<file path="src/rtl/dtcm_ahb_slave.sv">
// dtcm_ahb_slave: zero-wait AHB-Lite responder in front of the single-port DTCM SRAM.
// Stores are absorbed into a one-entry write buffer that drains on cycles with no read issue.
module dtcm_ahb_slave #(
    parameter int ADDR_W = 14
) (
    input  logic              clk,
    input  logic              rst_n,
    input  logic              hsel,
    input  logic [31:0]       haddr,
    input  logic [1:0]        htrans,
    input  logic              hwrite,
    input  logic [2:0]        hsize,
    input  logic [31:0]       hwdata,
    output logic [31:0]       hrdata,
    output logic              hready,
    output logic              sram_cs,
    output logic              sram_we,
    output logic [ADDR_W-1:0] sram_addr,
    output logic [3:0]        sram_wbe,
    output logic [31:0]       sram_wdata,
    input  logic [31:0]       sram_rdata
);

    logic              rd_dph_q, rd_dph_d;
    logic              wr_dph_q, wr_dph_d;
    logic [ADDR_W-1:0] dph_addr_q, dph_addr_d;
    logic [3:0]        dph_be_q, dph_be_d;
    logic              buf_v_q, buf_v_d;
    logic [ADDR_W-1:0] buf_addr_q, buf_addr_d;
    logic [3:0]        buf_be_q, buf_be_d;
    logic [31:0]       buf_data_q, buf_data_d;

    logic              bus_req;
    logic              accept;
    logic              rd_issue;
    logic              drain;
    logic              buf_load;
    logic              fwd_hit;
    logic [3:0]        be;
    logic [31:0]       dph_mask;
    logic              unused_ok;

    // Address bits above the SRAM depth alias; BUSY behaves like IDLE.
    assign unused_ok = ^{haddr[31:ADDR_W+2], htrans[0]};

    always_comb begin
        case (hsize)
            3'd0:    be = 4'b0001 << haddr[1:0];
            3'd1:    be = 4'b0011 << {haddr[1], 1'b0};
            default: be = 4'b1111;
        endcase
    end

    always_comb begin
        bus_req  = hsel & htrans[1];
        // Only a read arriving while a store is in its data phase and another
        // store still sits in the buffer has nowhere to go this cycle.
        hready   = ~(wr_dph_q & buf_v_q & bus_req & ~hwrite);
        accept   = bus_req & hready;
        rd_issue = accept & ~hwrite;
        drain    = buf_v_q & ~rd_issue;
        buf_load = wr_dph_q & hready;
        dph_mask = {{8{dph_be_q[3]}}, {8{dph_be_q[2]}}, {8{dph_be_q[1]}}, {8{dph_be_q[0]}}};

        rd_dph_d   = rd_dph_q;
        wr_dph_d   = wr_dph_q;
        dph_addr_d = dph_addr_q;
        dph_be_d   = dph_be_q;
        if (hready) begin
            rd_dph_d = rd_issue;
            wr_dph_d = accept & hwrite;
        end
        if (accept) begin
            dph_addr_d = haddr[ADDR_W+1:2];
            dph_be_d   = be;
        end

        buf_v_d    = buf_v_q;
        buf_addr_d = buf_addr_q;
        buf_be_d   = buf_be_q;
        buf_data_d = buf_data_q;
        if (buf_load) begin
            buf_v_d    = 1'b1;
            buf_addr_d = dph_addr_q;
            buf_be_d   = dph_be_q;
            buf_data_d = hwdata & dph_mask;
        end else if (drain) begin
            buf_v_d = 1'b0;
        end
    end

    always_comb begin
        fwd_hit = buf_v_q & (buf_addr_q == dph_addr_q);
        hrdata  = '0;
        if (rd_dph_q) begin
            for (int i = 0; i < 4; i++) begin
                hrdata[8*i +: 8] = (fwd_hit & buf_be_q[i]) ? buf_data_q[8*i +: 8]
                                                           : sram_rdata[8*i +: 8];
            end
        end
    end

    always_comb begin
        sram_cs    = 1'b0;
        sram_we    = 1'b0;
        sram_addr  = '0;
        sram_wbe   = '0;
        sram_wdata = '0;
        if (rd_issue) begin
            sram_cs   = 1'b1;
            sram_addr = haddr[ADDR_W+1:2];
        end else if (drain) begin
            sram_cs    = 1'b1;
            sram_we    = 1'b1;
            sram_addr  = buf_addr_q;
            sram_wbe   = buf_be_q;
            sram_wdata = buf_data_q;
        end
    end

    always_ff @(posedge clk or negedge rst_n) begin
        if (!rst_n) begin
            rd_dph_q   <= 1'b0;
            wr_dph_q   <= 1'b0;
            dph_addr_q <= '0;
            dph_be_q   <= '0;
            buf_v_q    <= 1'b0;
            buf_addr_q <= '0;
            buf_be_q   <= '0;
            buf_data_q <= '0;
        end else begin
            rd_dph_q   <= rd_dph_d;
            wr_dph_q   <= wr_dph_d;
            dph_addr_q <= dph_addr_d;
            dph_be_q   <= dph_be_d;
            buf_v_q    <= buf_v_d;
            buf_addr_q <= buf_addr_d;
            buf_be_q   <= buf_be_d;
            buf_data_q <= buf_data_d;
        end
    end

endmodule

</file>
<file path="config.mk">
export PLATFORM = asap7
export DESIGN_NAME = dtcm_ahb_slave
export DESIGN_NICKNAME = d
export VERILOG_FILES = /design/src/rtl/dtcm_ahb_slave.sv
export SDC_FILE = /design/constraint.sdc
export NUM_CORES = 1
export LEC_CHECK = 0
export ABC_AREA = 1
export BUFFER_PORTS_ARGS = -buffer_cell BUFx2_ASAP7_75t_R
export CELL_PAD_IN_SITES_DETAIL_PLACEMENT = 1
export CELL_PAD_IN_SITES_GLOBAL_PLACEMENT = 2
export CORE_MARGIN = 0.5
export CORE_UTILIZATION = 33
export CORNER = TC
export CTS_CLUSTER_SIZE = 14
export DETAILED_ROUTE_END_ITERATION = 8
export GPL_TIMING_DRIVEN = 0
export PLACE_DENSITY_LB_ADDON = 0.25
export SKIP_LAST_GASP = 1
export SLEW_MARGIN = 30
export SYNTH_ARGS = -nofsm -noshare
export SYNTH_HDL_FRONTEND = slang
export SYNTH_SLANG_ARGS = --single-unit
</file>
<file path="constraint.sdc">
# times in ps, capacitances in fF
create_clock -name clk -period 290 [get_ports clk]
set_input_delay 43.5 -clock clk [delete_from_list [all_inputs] [get_ports clk]]
set_output_delay 43.5 -clock clk [all_outputs]
set_load 1 [all_outputs]
</file>
After elaboration in Yosys (flattened, before gate mapping)
Cells that the tools add are included.
Widths: inputs -> output; s select.
Word-level totals
  bits of input ports: 105
  word-level logic and storage cells: 49
  bits in registers: 71
Operators by class
  equality and inequality tests: 2
  shift operators: 2
  reductions and logical operators: 2
  muxes and demuxes: 17
  bitwise logic cells: 18
Operators by type and width (number)
  $mux 32: 3
  $and 32x32->32: 1
  $mux 8: 4
  $mux 14: 2
  $and 1x1->1: 14
  $eq 14x14->1: 1
  $mux 4: 2
  $pmux 4 s2: 1
  $mux 1: 5
  $shl 1x2->4 const A: 1
  $shl 2x2->4 const A: 1
  $eq 3x1->1 const B: 1
  $logic_not 3->1: 1
  $not 1->1: 3
  $reduce_bool 2->1: 1

Depth between registers and ports, before layout
Gate-level depths: netlist of the first run.
  word-level depth: 10
  depth in mapped cells: 10

Least setup slack after synthesis of the first run
Ideal clock, no wire load.
  kind: reg-to-output
  start: register dph_addr_q[1]
  end: output hrdata[25]
  setup slack: 6.0 ps
  path buffers: 1
  stages on the path, launching flop included: 10
  data arrival time: 240.5 ps
  cell sequence: DFFASRHQNx1 > NOR2x1 > INVx1 > NAND2x1 > NOR2x1 > NAND2x1 > NOR2x2 > BUFx12f > NAND3x1 > AOI21x1
On the way
  word-level cells in the longest chain between the ends: 5
Ends and longest elaborated chain
  start: declaration: line 26  | logic [ADDR_W-1:0] dph_addr_q, dph_addr_d;
  start signal: assignment: line 134  | dph_addr_q <= dph_addr_d;
  $eq 14x14->1: line 93  | fwd_hit = buf_v_q & (buf_addr_q == dph_addr_q);
  $and 1x1->1: line 93
  $and 1x1->1: line 97  | hrdata[8*i +: 8] = (fwd_hit & buf_be_q[i]) ? buf_data_q[8*i +: 8]
  $mux 8: line 97
  $mux 32: line 95  | if (rd_dph_q) begin
  end: declaration: line 14  | output logic [31:0] hrdata,
Every way passes these cells.

Worst setup path after layout of the first run
  start: register dph_addr_q[3]
  end: output hrdata[23]
The elaborated chain is that of the path after synthesis.

==> flow_metrics.env, run 1 <==
export IMPL_synth_distinct_cells=28
export IMPL_synth_top_area_frac=0.3838
export IMPL_root_buffer="BUFx4"
export IMPL_final_util=0.4957
export IMPL_drt_pass1_iterations=3
export IMPL_io_pins=190
export IMPL_path_clk_slew_ps=23
export IMPL_drt_initial_drc_count=83
export IMPL_grt_ovfl_total=0
export IMPL_fillCellCount=1437
export IMPL_ant_nets=0
export IMPL_p_total_mw=1.057
export IMPL_r2r_start="buf_v_q$_DFFE_PN0P_"
export IMPL_violations="negative setup slack"
export IMPL_finalNetCount=920
export IMPL_slew_headroom=0.7232
export IMPL_grt_start_max_net_pins=31
export IMPL_start_util=0.3374
export IMPL_n_antenna_cell=0
export IMPL_powerDensity_mw_per_mm2=10260
export IMPL_die_y_um=15.58
export IMPL_pwr_share_seq=0.310
export IMPL_place_area_um2=89.48
export IMPL_yosysTopAreaCell="DFFASRHQNx1"
export IMPL_seqCellArea_um2=26.91
export IMPL_grtUsageTotal=0.09556
export IMPL_finalSetupViolCount=148
export IMPL_status="finished with violations"
export IMPL_synth_cells=478
export IMPL_yosysWarnings=1
export IMPL_critPathCaptureType="output port"
export IMPL_clk_latency_ps=63
export IMPL_fp_dieArea_um2=242.6
export IMPL_p_leak_nw=88.41
export IMPL_worst_pin_slew_ps=88.59
export IMPL_grt_first_pass_wirelength_um=2932
export IMPL_via_per_inst=6.380
export IMPL_htreeDepth=3
export IMPL_internal_power_uw=678.7
export IMPL_setup_worst_path_class="reg2out"
export IMPL_numPortBuffers=172
export IMPL_holdPathEnd="dph_be_q[1]$_DFFE_PN0P_"
export IMPL_whs_path_depth=3
export IMPL_syn_cell_area_um2=70.13
export IMPL_rsz0062_at_grt="true"
export IMPL_die_w_um=15.58
export IMPL_worstPathRequired_ps=247
export IMPL_dpl_hpwl_um=1421
export IMPL_reg2reg_depth=10
export IMPL_hold_viol=0
export IMPL_gp_congestion=0.5531
export IMPL_crit_path_max_fanout=10
export IMPL_worstHoldStart="haddr[1]"
export IMPL_rows=53
export IMPL_cts_buffers=9
export IMPL_cts_tree="done"
export IMPL_critPathLaunchType="flip-flop"
export IMPL_setup_tns_ps=-6082
export IMPL_fp_coreArea_um2=207.9
export IMPL_hold_class="in2reg"
export IMPL_post_route_min_period_ps=387.9
export IMPL_maxCapViolations=0
export IMPL_power_switching_uw=378.5
export IMPL_ys_ff_latch=71
export IMPL_pwr_share_clk=0.201
export IMPL_synth_area_leaders="DFFASRHQNx1, NAND3x1, AO22x2"
export IMPL_drv_slew=0
export IMPL_avgSynthCellArea_um2=0.1467
export IMPL_cts_buffer_depth=2
export IMPL_clock_sinks=71
export IMPL_r2r_end="dph_be_q[2]$_DFFE_PN0P_"
export IMPL_fin_area_um2=103.0
export IMPL_clock_skew_ps=3.584
export IMPL_drc_errors=0
export IMPL_drt_total_wl_um=1937
export IMPL_critPathArrivalTime_ps=344
export IMPL_worst_ir_drop_vdd_mv=2.447
export IMPL_layout_drive_gt1_share=0.5073
export IMPL_vias=5908
export IMPL_first_global_vias=5880
export IMPL_p_comb_frac=0.489
export IMPL_switching_share=0.3580
export IMPL_seq_area_frac_synth=0.3838
export IMPL_area_growth_pct=46.92
export IMPL_r2r_setup_slack_ps=-19
export IMPL_finalCritPeriodShare=1.338
export IMPL_fmax_mhz=2578
export IMPL_wl_per_cell_um=2.092
export IMPL_multi_input_area_um2=38.52
export IMPL_worst_slack_ps=-97.90
power groups by stage:
stage / clock network (mW) / registers, mW / logic [mW]
2_1_floorplan: 0 / 0.335 / 0.284
3_3_place_gp: 0 / 0.339 / 0.382
3_5_place_dp: 0 / 0.340 / 0.387
4_1_cts: 0.214 / 0.328 / 0.428
5_1_grt: 0.224 / 0.331 / 0.540
6_report: 0.212 / 0.328 / 0.517
worst max-delay path, stage by stage (launching register included):
cell and delay, ps:
DFFASRHQNx1 73, XNOR2x2 43, NAND2x1 13, NOR2x1 16, NAND2x1 18, NOR2x2 29
BUFx12f 31, NAND3x1 17, AOI21x1 12, BUFx2 23
area by class of cell:
cell class | instances | share of cell area
Multi-Input combinational cell | 315 | 0.3739
Clock buffer | 14 | 0.01641
Inverter | 61 | 0.02745
Tie cell | 71 | 0.03014
Timing Repair Buffer | 255 | 0.2193
Clock inverter | 2 | 0.001415
Tap cell | 106 | 0.03000
Buffer | 31 | 0.04019
Sequential cell | 71 | 0.2612
Yosys cell counts (all sizes together):
| cell | instances |
|---|---|
| NOR3 | 2 |
| TIEHI | 1 |
| INV | 61 |
| DFFASRHQN | 71 |
| XNOR2 | 10 |
| AOI22 | 4 |
| OAI21 | 34 |
| OR3 | 1 |
| AO22 | 32 |
| AND2 | 37 |
| OA211 | 1 |
| AO32 | 14 |
| BUF | 31 |
| OA21 | 1 |
| AO21 | 36 |
| NOR2 | 46 |
| XOR2 | 11 |
| NAND2 | 18 |
| NAND3 | 32 |
| AOI21 | 35 |
worst max-delay path by stage:
stage / start / endpoint / slack, ps / cells after the start
2_1_floorplan: dph_addr_q[1]$_DFFE_PN0P_ / hrdata[25] / 6 / 9
3_3_place_gp: dph_addr_q[3]$_DFFE_PN0P_ / hrdata[19] / -34 / 9
3_5_place_dp: dph_addr_q[1]$_DFFE_PN0P_ / hrdata[23] / -35 / 10
4_1_cts: dph_addr_q[3]$_DFFE_PN0P_ / hrdata[23] / -99 / 9
5_1_grt: dph_addr_q[3]$_DFFE_PN0P_ / hrdata[26] / -114 / 9
6_report: dph_addr_q[3]$_DFFE_PN0P_ / hrdata[23] / -98 / 9
cells in the final DEF (no fill, tap or decap), drive strengths merged:
cell / synthesis / final
NOR3: 2 / 2
XNOR2: 10 / 10
NAND3: 32 / 32
NOR2: 46 / 46
BUF: 31 / 300
OR3: 1 / 1
XOR2: 11 / 11
AND2: 37 / 37
AO22: 32 / 32
AO21: 36 / 36
AO32: 14 / 14
DFFASRHQN: 71 / 71
AOI21: 35 / 35
OAI21: 34 / 34
NAND2: 18 / 18
TIEHI: 1 / 71
OA21: 1 / 2
AOI22: 4 / 4
INV: 61 / 63
OA211: 1 / 1
logic make-up (layout without fill, tap and decap cells):
group | count (synthesis) | after routing | share of synthesized area
AO/OA/AOI/OAI | 157 | 158 | 0.2615
AND/OR/NAND/NOR | 136 | 136 | 0.2125
buffers and inverters | 92 | 363 | 0.09356
flip-flops | 71 | 71 | 0.3838
XOR/XNOR | 21 | 21 | 0.04802
other | 1 | 71 | 0.0006237
stage by stage:
step | std cells | hold WS, ps | setup slack, ps
finish | 926 | 6.248 | -97.90
global route | 926 | 1.189 | -113.5
detailed placement | 828 | 52.21 | -34.83
floorplan | 548 | 22.34 | 5.970
CTS | 912 | 4.148 | -98.97
global placement | 826 | 61.29 | -33.51
registers in the layout, summed over array words and instances, names as in the netlist:
name	count
rd_dph_q	1
dph_be_q	4
buf_addr_q	14
dph_addr_q	14
wr_dph_q	1
buf_be_q	4
buf_v_q	1
buf_data_q	32
layer usage:
| layer | up-vias | wire length, um | GRT usage |
|---|---|---|---|
| M1 | 2206 | - | - |
| M2 | 3268 | 767 | 0.2242 |
| M3 | 321 | 951 | 0.1894 |
| M4 | 113 | 141 | 0.02240 |
| M5 | 0 | 77 | 0.03142 |
| M6 | 0 | 0 | 0 |
| M7 | - | 0 | 0 |
repair_timing:
action | 4_1_cts | 5_1_grt
pin swaps | 1 | 2
gates cloned | 0 | 6
endpoints found under the setup margin | 84 | 84
setup buffers | 18 | 8
hold endpoints to repair | 67 | 0
resized for setup | 12 | 129
hold buffers | 50 | 0
Power figures use the tool's default switching activity.
==> inputs of run 2 (changes only) <==
clock period = 410 ps   (was 290 ps; I/O delays follow)
==> run 2 against run 1 <==
  * The run now ends clean
  * Cell area shrank 9.7%
  * Clock-buffer cell count did not move
  * Non-clock buffer count shrank 61
  * Via count decreased by 6.0%
  * Sequential share of layout area rose by 2.8 points
  * Critical path depth is the same
  * Wire length fell by 5.9%
  * Global-route usage is 0.23 points lower
  * Power is 37% lower
  * Utilization down 4.8 points
  * Final cell count decreased by 6.7%
  * Hold slack improved by 6.9 ps
==> flow_metrics.env, run 2 (synthesis gave the netlist of run 1 again) <==
export IMPL_die_y_um=15.58
export IMPL_fin_area_um2=93.05
export IMPL_largest_reg_flops=32
export IMPL_grt_ovfl_total=0
export IMPL_slew_headroom=0.7427
export IMPL_r2r_end="dph_be_q[2]$_DFFE_PN0P_"
export IMPL_critPathSlowestCell="DFFASRHQNx1"
export IMPL_path_clk_slew_ps=24
export IMPL_wl_per_cell_um=2.110
export IMPL_final_cell_mix="BUFx2, DFFASRHQNx1, TIEHIx1, INVx1, NOR2x1"
export IMPL_n_antenna_cell=0
export IMPL_reg2reg_depth=8
export IMPL_die_w_um=15.58
export IMPL_cts_buffer_depth=2
export IMPL_io_pins=190
export IMPL_wl_m2_um=726
export IMPL_pre_cts_ws_ps=62.51
export IMPL_critPathLaunchType="flip-flop"
export IMPL_maxCapViolations=0
export IMPL_cts_tree="done"
export IMPL_finalNetCount=858
export IMPL_place_area_um2=89.48
export IMPL_clock_skew_ps=3.688
export IMPL_drt_initial_drc_count=56
export IMPL_regMostFlops="buf_data_q"
export IMPL_post_route_min_period_ps=406.3
export IMPL_rows=53
export IMPL_top_regs="buf_data_q (32), buf_addr_q (14), dph_addr_q (14)"
export IMPL_fp_dieArea_um2=242.6
export IMPL_drt_pass1_iterations=4
export IMPL_layout_drive_gt1_share=0.4670
export IMPL_drt_total_wl_um=1823
export IMPL_hold_class="in2async"
export IMPL_grt_first_pass_wirelength_um=2846
export IMPL_drv_slew=0
export IMPL_fmax_mhz=2461
export IMPL_cts_buffers=9
export IMPL_clk_latency_ps=63
export IMPL_p_leak_nw=70.16
export IMPL_path_common_cell="NAND2x1"
export IMPL_holdWs_ps=13.17
export IMPL_area_growth_pct=32.68
export IMPL_wl_m4_um=132
export IMPL_fp_coreArea_um2=207.9
export IMPL_numPortBuffers=172
export IMPL_start_util=0.3374
export IMPL_slowest_delay_ps=73
export IMPL_powerDensity_mw_per_mm2=7199
export IMPL_finalCritPeriodShare=0.9909
export IMPL_final_common_cell="BUFx2"
export IMPL_hold_viol=0
export IMPL_worst_ir_drop_vdd_mv=1.640
export IMPL_crit_path_max_fanout=10
export IMPL_ant_nets=0
export IMPL_setup_worst_path_class="reg2out"
export IMPL_via_per_inst=6.431
export IMPL_worst_pin_slew_ps=82.33
export IMPL_htreeDepth=3
export IMPL_status="completed"
export IMPL_grt_start_max_net_pins=31
export IMPL_dpl_hpwl_um=1421
export IMPL_drc_errors=0
export IMPL_rsz0062_at_grt="true"
export IMPL_grtUsageTotal=0.09323
export IMPL_r2r_setup_slack_ps=133
export IMPL_critPathCaptureType="output port"
export IMPL_worstPathRequired_ps=349
export IMPL_r2r_start="buf_v_q$_DFFE_PN0P_"
export IMPL_finalSetupViolCount=0
export IMPL_critPathArrivalTime_ps=345
export IMPL_crit_path_cell_trace="XNOR2x2 -> NAND2x1 -> NOR2x1 -> NAND2x1 -> NOR2x2 -> BUFx12f -> NAND3x1 -> AOI21x1 -> BUFx2"
export IMPL_first_global_vias=5567
export IMPL_m3WireLength_um=869
export IMPL_root_buffer="BUFx4"
export IMPL_gp_congestion=0.5531
export IMPL_clock_sinks=71
export IMPL_worst_slack_ps=3.742
export IMPL_vias=5556
run 2: changes by cell type in the layout (fill, tap and decap cells not counted):
cell,delta
AND2x2,+31
AND2x4,-31
BUFx2,+4
BUFx3,-19
BUFx6f,-46
OA21x2,-1
run 2: area by class of cell:
class                           count  area (um^2)
Fill cell                        1413        114.8
Multi-Input combinational cell    314        36.61
Sequential cell                    71        26.91
Timing Repair Buffer              194        14.93
Buffer                             31        3.732
Tie cell                           71        3.106
Tap cell                          106        3.091
Inverter                           61        2.829
Clock buffer                       14        1.691
Clock inverter                      2       0.1458
run 2: how the worst max path moves through the flow:
stage                              start      endpoint  slack [ps]  depth (start not counted)
2_1_floorplan  dph_addr_q[1]$_DFFE_PN0P_    hrdata[25]         108                          9
3_5_place_dp                        hsel  sram_addr[1]          63                          8
6_report       dph_addr_q[3]$_DFFE_PN0P_    hrdata[12]           4                          9
3_3_place_gp                        hsel  sram_addr[1]          65                          8
4_1_cts        dph_addr_q[3]$_DFFE_PN0P_    hrdata[23]          -1                          9
5_1_grt        dph_addr_q[3]$_DFFE_PN0P_    hrdata[23]         -12                          9
run 2: timing repair:
action,in CTS,in global routing
endpoints found under the hold margin,7,0
hold buffers,1,0
pin swaps,0,1
gates resized for setup,0,0
setup buffers,14,5
endpoints found under the setup margin,30,30
run 2: metal layers:
metal	share of wire	track usage
M7	0	0
M5	0.052	0.03593
M6	0	0
M3	0.48	0.1802
M2	0.40	0.2178
M4	0.072	0.02369
run 2: power breakdown:
group / internal (mW) / switching, mW / total, mW
Combinational: 0.139 / 0.150 / 0.288
Sequential: 0.210 / 0.0222 / 0.232
Clock: 0.0761 / 0.0735 / 0.150
run 2: critical path, delay by kind of cell, from the launching register on:
kind                      cells  cell delay (ps)
DFF                           1               73
xor gates and xnor gates      1               42
AOI/OAI and AO/OA             1               13
and+or+nand+nor               5               92
buffers and inverters         2               54
run 2: through the flow:
| stage | instances | util | TNS, ps | power, mW |
|---|---|---|---|---|
| finish | 864 | 0.4476 | 0 | 0.6699 |
| global route | 864 | 0.4476 | -294.9 | 0.6962 |
| CTS | 859 | 0.4455 | -4.039 | 0.6708 |
| detailed placement | 828 | 0.4305 | 0 | 0.5145 |
| global placement | 826 | 0.4273 | 0 | 0.5100 |
| floorplan | 548 | - | 0 | 0.4380 |
==> inputs of run 3 (changes only) <==
BUFFER_PORTS_ARGS = default   (was -buffer_cell BUFx2_ASAP7_75t_R)
CORE_UTILIZATION = 40   (was 33)
DONT_BUFFER_PORTS = 1   (was default)
==> run 3 against run 2 <==
  * Combinational power down 17%
  * Flip-flop and latch count unchanged
  * Sequential share of layout area up 4.0 points
  * Wire length down 7.9%
  * Setup slack better by 13 ps
  * Global-route usage up 1.0 points
  * Critical path type unchanged
  * Critical endpoint is now hrdata[14]
==> flow_metrics.env, run 3 (synthesis gave the netlist of run 1 again) <==
export IMPL_largest_reg_flops=32
export IMPL_setup_tns_ps=0
export IMPL_finalSetupViolCount=0
export IMPL_grtUsageTotal=0.1032
export IMPL_final_cell_mix="DFFASRHQNx1, TIEHIx1, BUFx2, INVx1, NOR2x1"
export IMPL_crit_path_cell_trace="XNOR2x2 -> NAND2x1 -> NOR2x1 -> NAND2x1 -> NOR2x2 -> BUFx12f -> NAND3x1 -> AOI21x1"
export IMPL_path_clk_slew_ps=23
export IMPL_ant_nets=0
export IMPL_regMostFlops="buf_data_q"
export IMPL_worst_ir_drop_vdd_mv=1.665
export IMPL_hold_class="in2reg"
export IMPL_drv_slew=0
export IMPL_clock_skew_ps=4.176
export IMPL_p_total_uw=632.3
export IMPL_wl_per_cell_um=2.365
export IMPL_cts_buffer_depth=2
export IMPL_maxCapViolations=0
export IMPL_post_route_min_period_ps=393.2
export IMPL_fp_dieArea_um2=202.8
export IMPL_gp_congestion=0.5660
export IMPL_pre_cts_ws_ps=86.68
export IMPL_switching_share=0.3640
export IMPL_rows=48
export IMPL_worstPathRequired_ps=349
export IMPL_finalNetCount=714
export IMPL_drt_total_wl_um=1679
export IMPL_fmax_mhz=2543
export IMPL_die_w_um=14.24
export IMPL_status="completed"
export IMPL_holdWs_ps=3.336
export IMPL_clk_latency_ps=63
export IMPL_critPathCaptureType="output port"
export IMPL_critPathLaunchType="flip-flop"
export IMPL_first_global_vias=4922
export IMPL_n_antenna_cell=0
export IMPL_grt_start_max_net_pins=72
export IMPL_grt_ovfl_total=0
export IMPL_layout_drive_gt1_share=0.3420
export IMPL_critPathSlowestCell="DFFASRHQNx1"
export IMPL_cts_buffers=9
export IMPL_final_cell_count_no_fill=710
export IMPL_pwr_share_seq=0.372
export IMPL_slowest_delay_ps=78
export IMPL_vias=4942
export IMPL_io_pins=190
export IMPL_internal_power_uw=402.1
export IMPL_rsz0062_at_grt="false"
export IMPL_powerDensity_mw_per_mm2=7733
export IMPL_die_y_um=14.24
export IMPL_cts_tree="done"
export IMPL_critPathArrivalTime_ps=332
export IMPL_drc_errors=0
export IMPL_setup_worst_path_class="reg2out"
export IMPL_p_comb_frac=0.377
export IMPL_fin_area_um2=81.76
export IMPL_finalCritPeriodShare=0.9591
export IMPL_grt_first_pass_wirelength_um=2546
export IMPL_worst_slack_ps=16.75
export IMPL_place_area_um2=75.99
export IMPL_root_buffer="BUFx4"
export IMPL_placed_cells=644
export IMPL_final_util=0.4788
export IMPL_drt_initial_drc_count=91
export IMPL_pwr_share_clk=0.250
export IMPL_start_util=0.4107
export IMPL_crit_path_max_fanout=10
export IMPL_slew_headroom=0.5201
export IMPL_fp_coreArea_um2=170.8
export IMPL_dpl_hpwl_um=1245
export IMPL_hold_viol=0
export IMPL_htreeDepth=3
export IMPL_p_leak_nw=55.30
export IMPL_area_growth_pct=16.59
export IMPL_power_switching_uw=230.1
export IMPL_worst_pin_slew_ps=153.6
export IMPL_clock_sinks=71
export IMPL_path_common_cell="NAND2x1"
export IMPL_via_per_inst=6.961
export IMPL_top_regs="buf_data_q (32), buf_addr_q (14), dph_addr_q (14)"
export IMPL_drt_pass1_iterations=3
export IMPL_numPortBuffers=0
## run 3: power by group through the flow
stage	Combinational, mW	Clock, mW	Sequential [mW]
floorplan	0.201	0	0.237
global placement	0.224	0	0.239
detailed placement	0.225	0	0.240
CTS	0.239	0.161	0.236
global route	0.252	0.167	0.238
finish	0.239	0.158	0.235
## run 3: path summary, 6_finish.rpt
kind | start | end | slack [ps] | cells after the start
max in group asynchronous | rst_n | buf_data_q[1]$_DFFE_PN0P_ | 340 | 2
max reg2reg | buf_v_q$_DFFE_PN0P_ | buf_data_q[13]$_DFFE_PN0P_ | 124 | 8
max | dph_addr_q[3]$_DFFE_PN0P_ | hrdata[14] | 17 | 8
min in group asynchronous | rst_n | buf_data_q[22]$_DFFE_PN0P_ | 15 | 2
min | haddr[1] | dph_be_q[0]$_DFFE_PN0P_ | 3 | 2
min reg2reg | dph_be_q[0]$_DFFE_PN0P_ | dph_be_q[0]$_DFFE_PN0P_ | 62 | 1
## run 3: what timing repair did
action	in CTS	in global routing
endpoints found under the hold margin	117	3
setup buffers	0	2
setup endpoints to repair	0	1
hold buffers	47	1
## run 3: layer usage
layer  global-route usage  wire length (um)
M7                      0                 0
M3                 0.1939               763
M6                      0                 0
M2                 0.2416               654
M4                0.03258               167
M5                0.04095                92
## run 3: worst max-delay path, delay by kind of cell (launching register included)
kind / cells / cell delay [ps]
compound gates: 1 / 15
xor+xnor: 1 / 43
buf+inv: 1 / 32
flops: 1 / 78
simple gates: 5 / 94
## run 3: area by class of cell
cell class	count	area, um^2
Inverter	61	2.829
Clock buffer	15	1.925
Tie cell	71	3.106
Timing Repair Buffer	50	3.776
Tap cell	96	2.799
Clock inverter	1	0.07290
Buffer	31	3.732
Fill cell	1114	89.00
Sequential cell	71	26.91
Multi-Input combinational cell	314	36.61
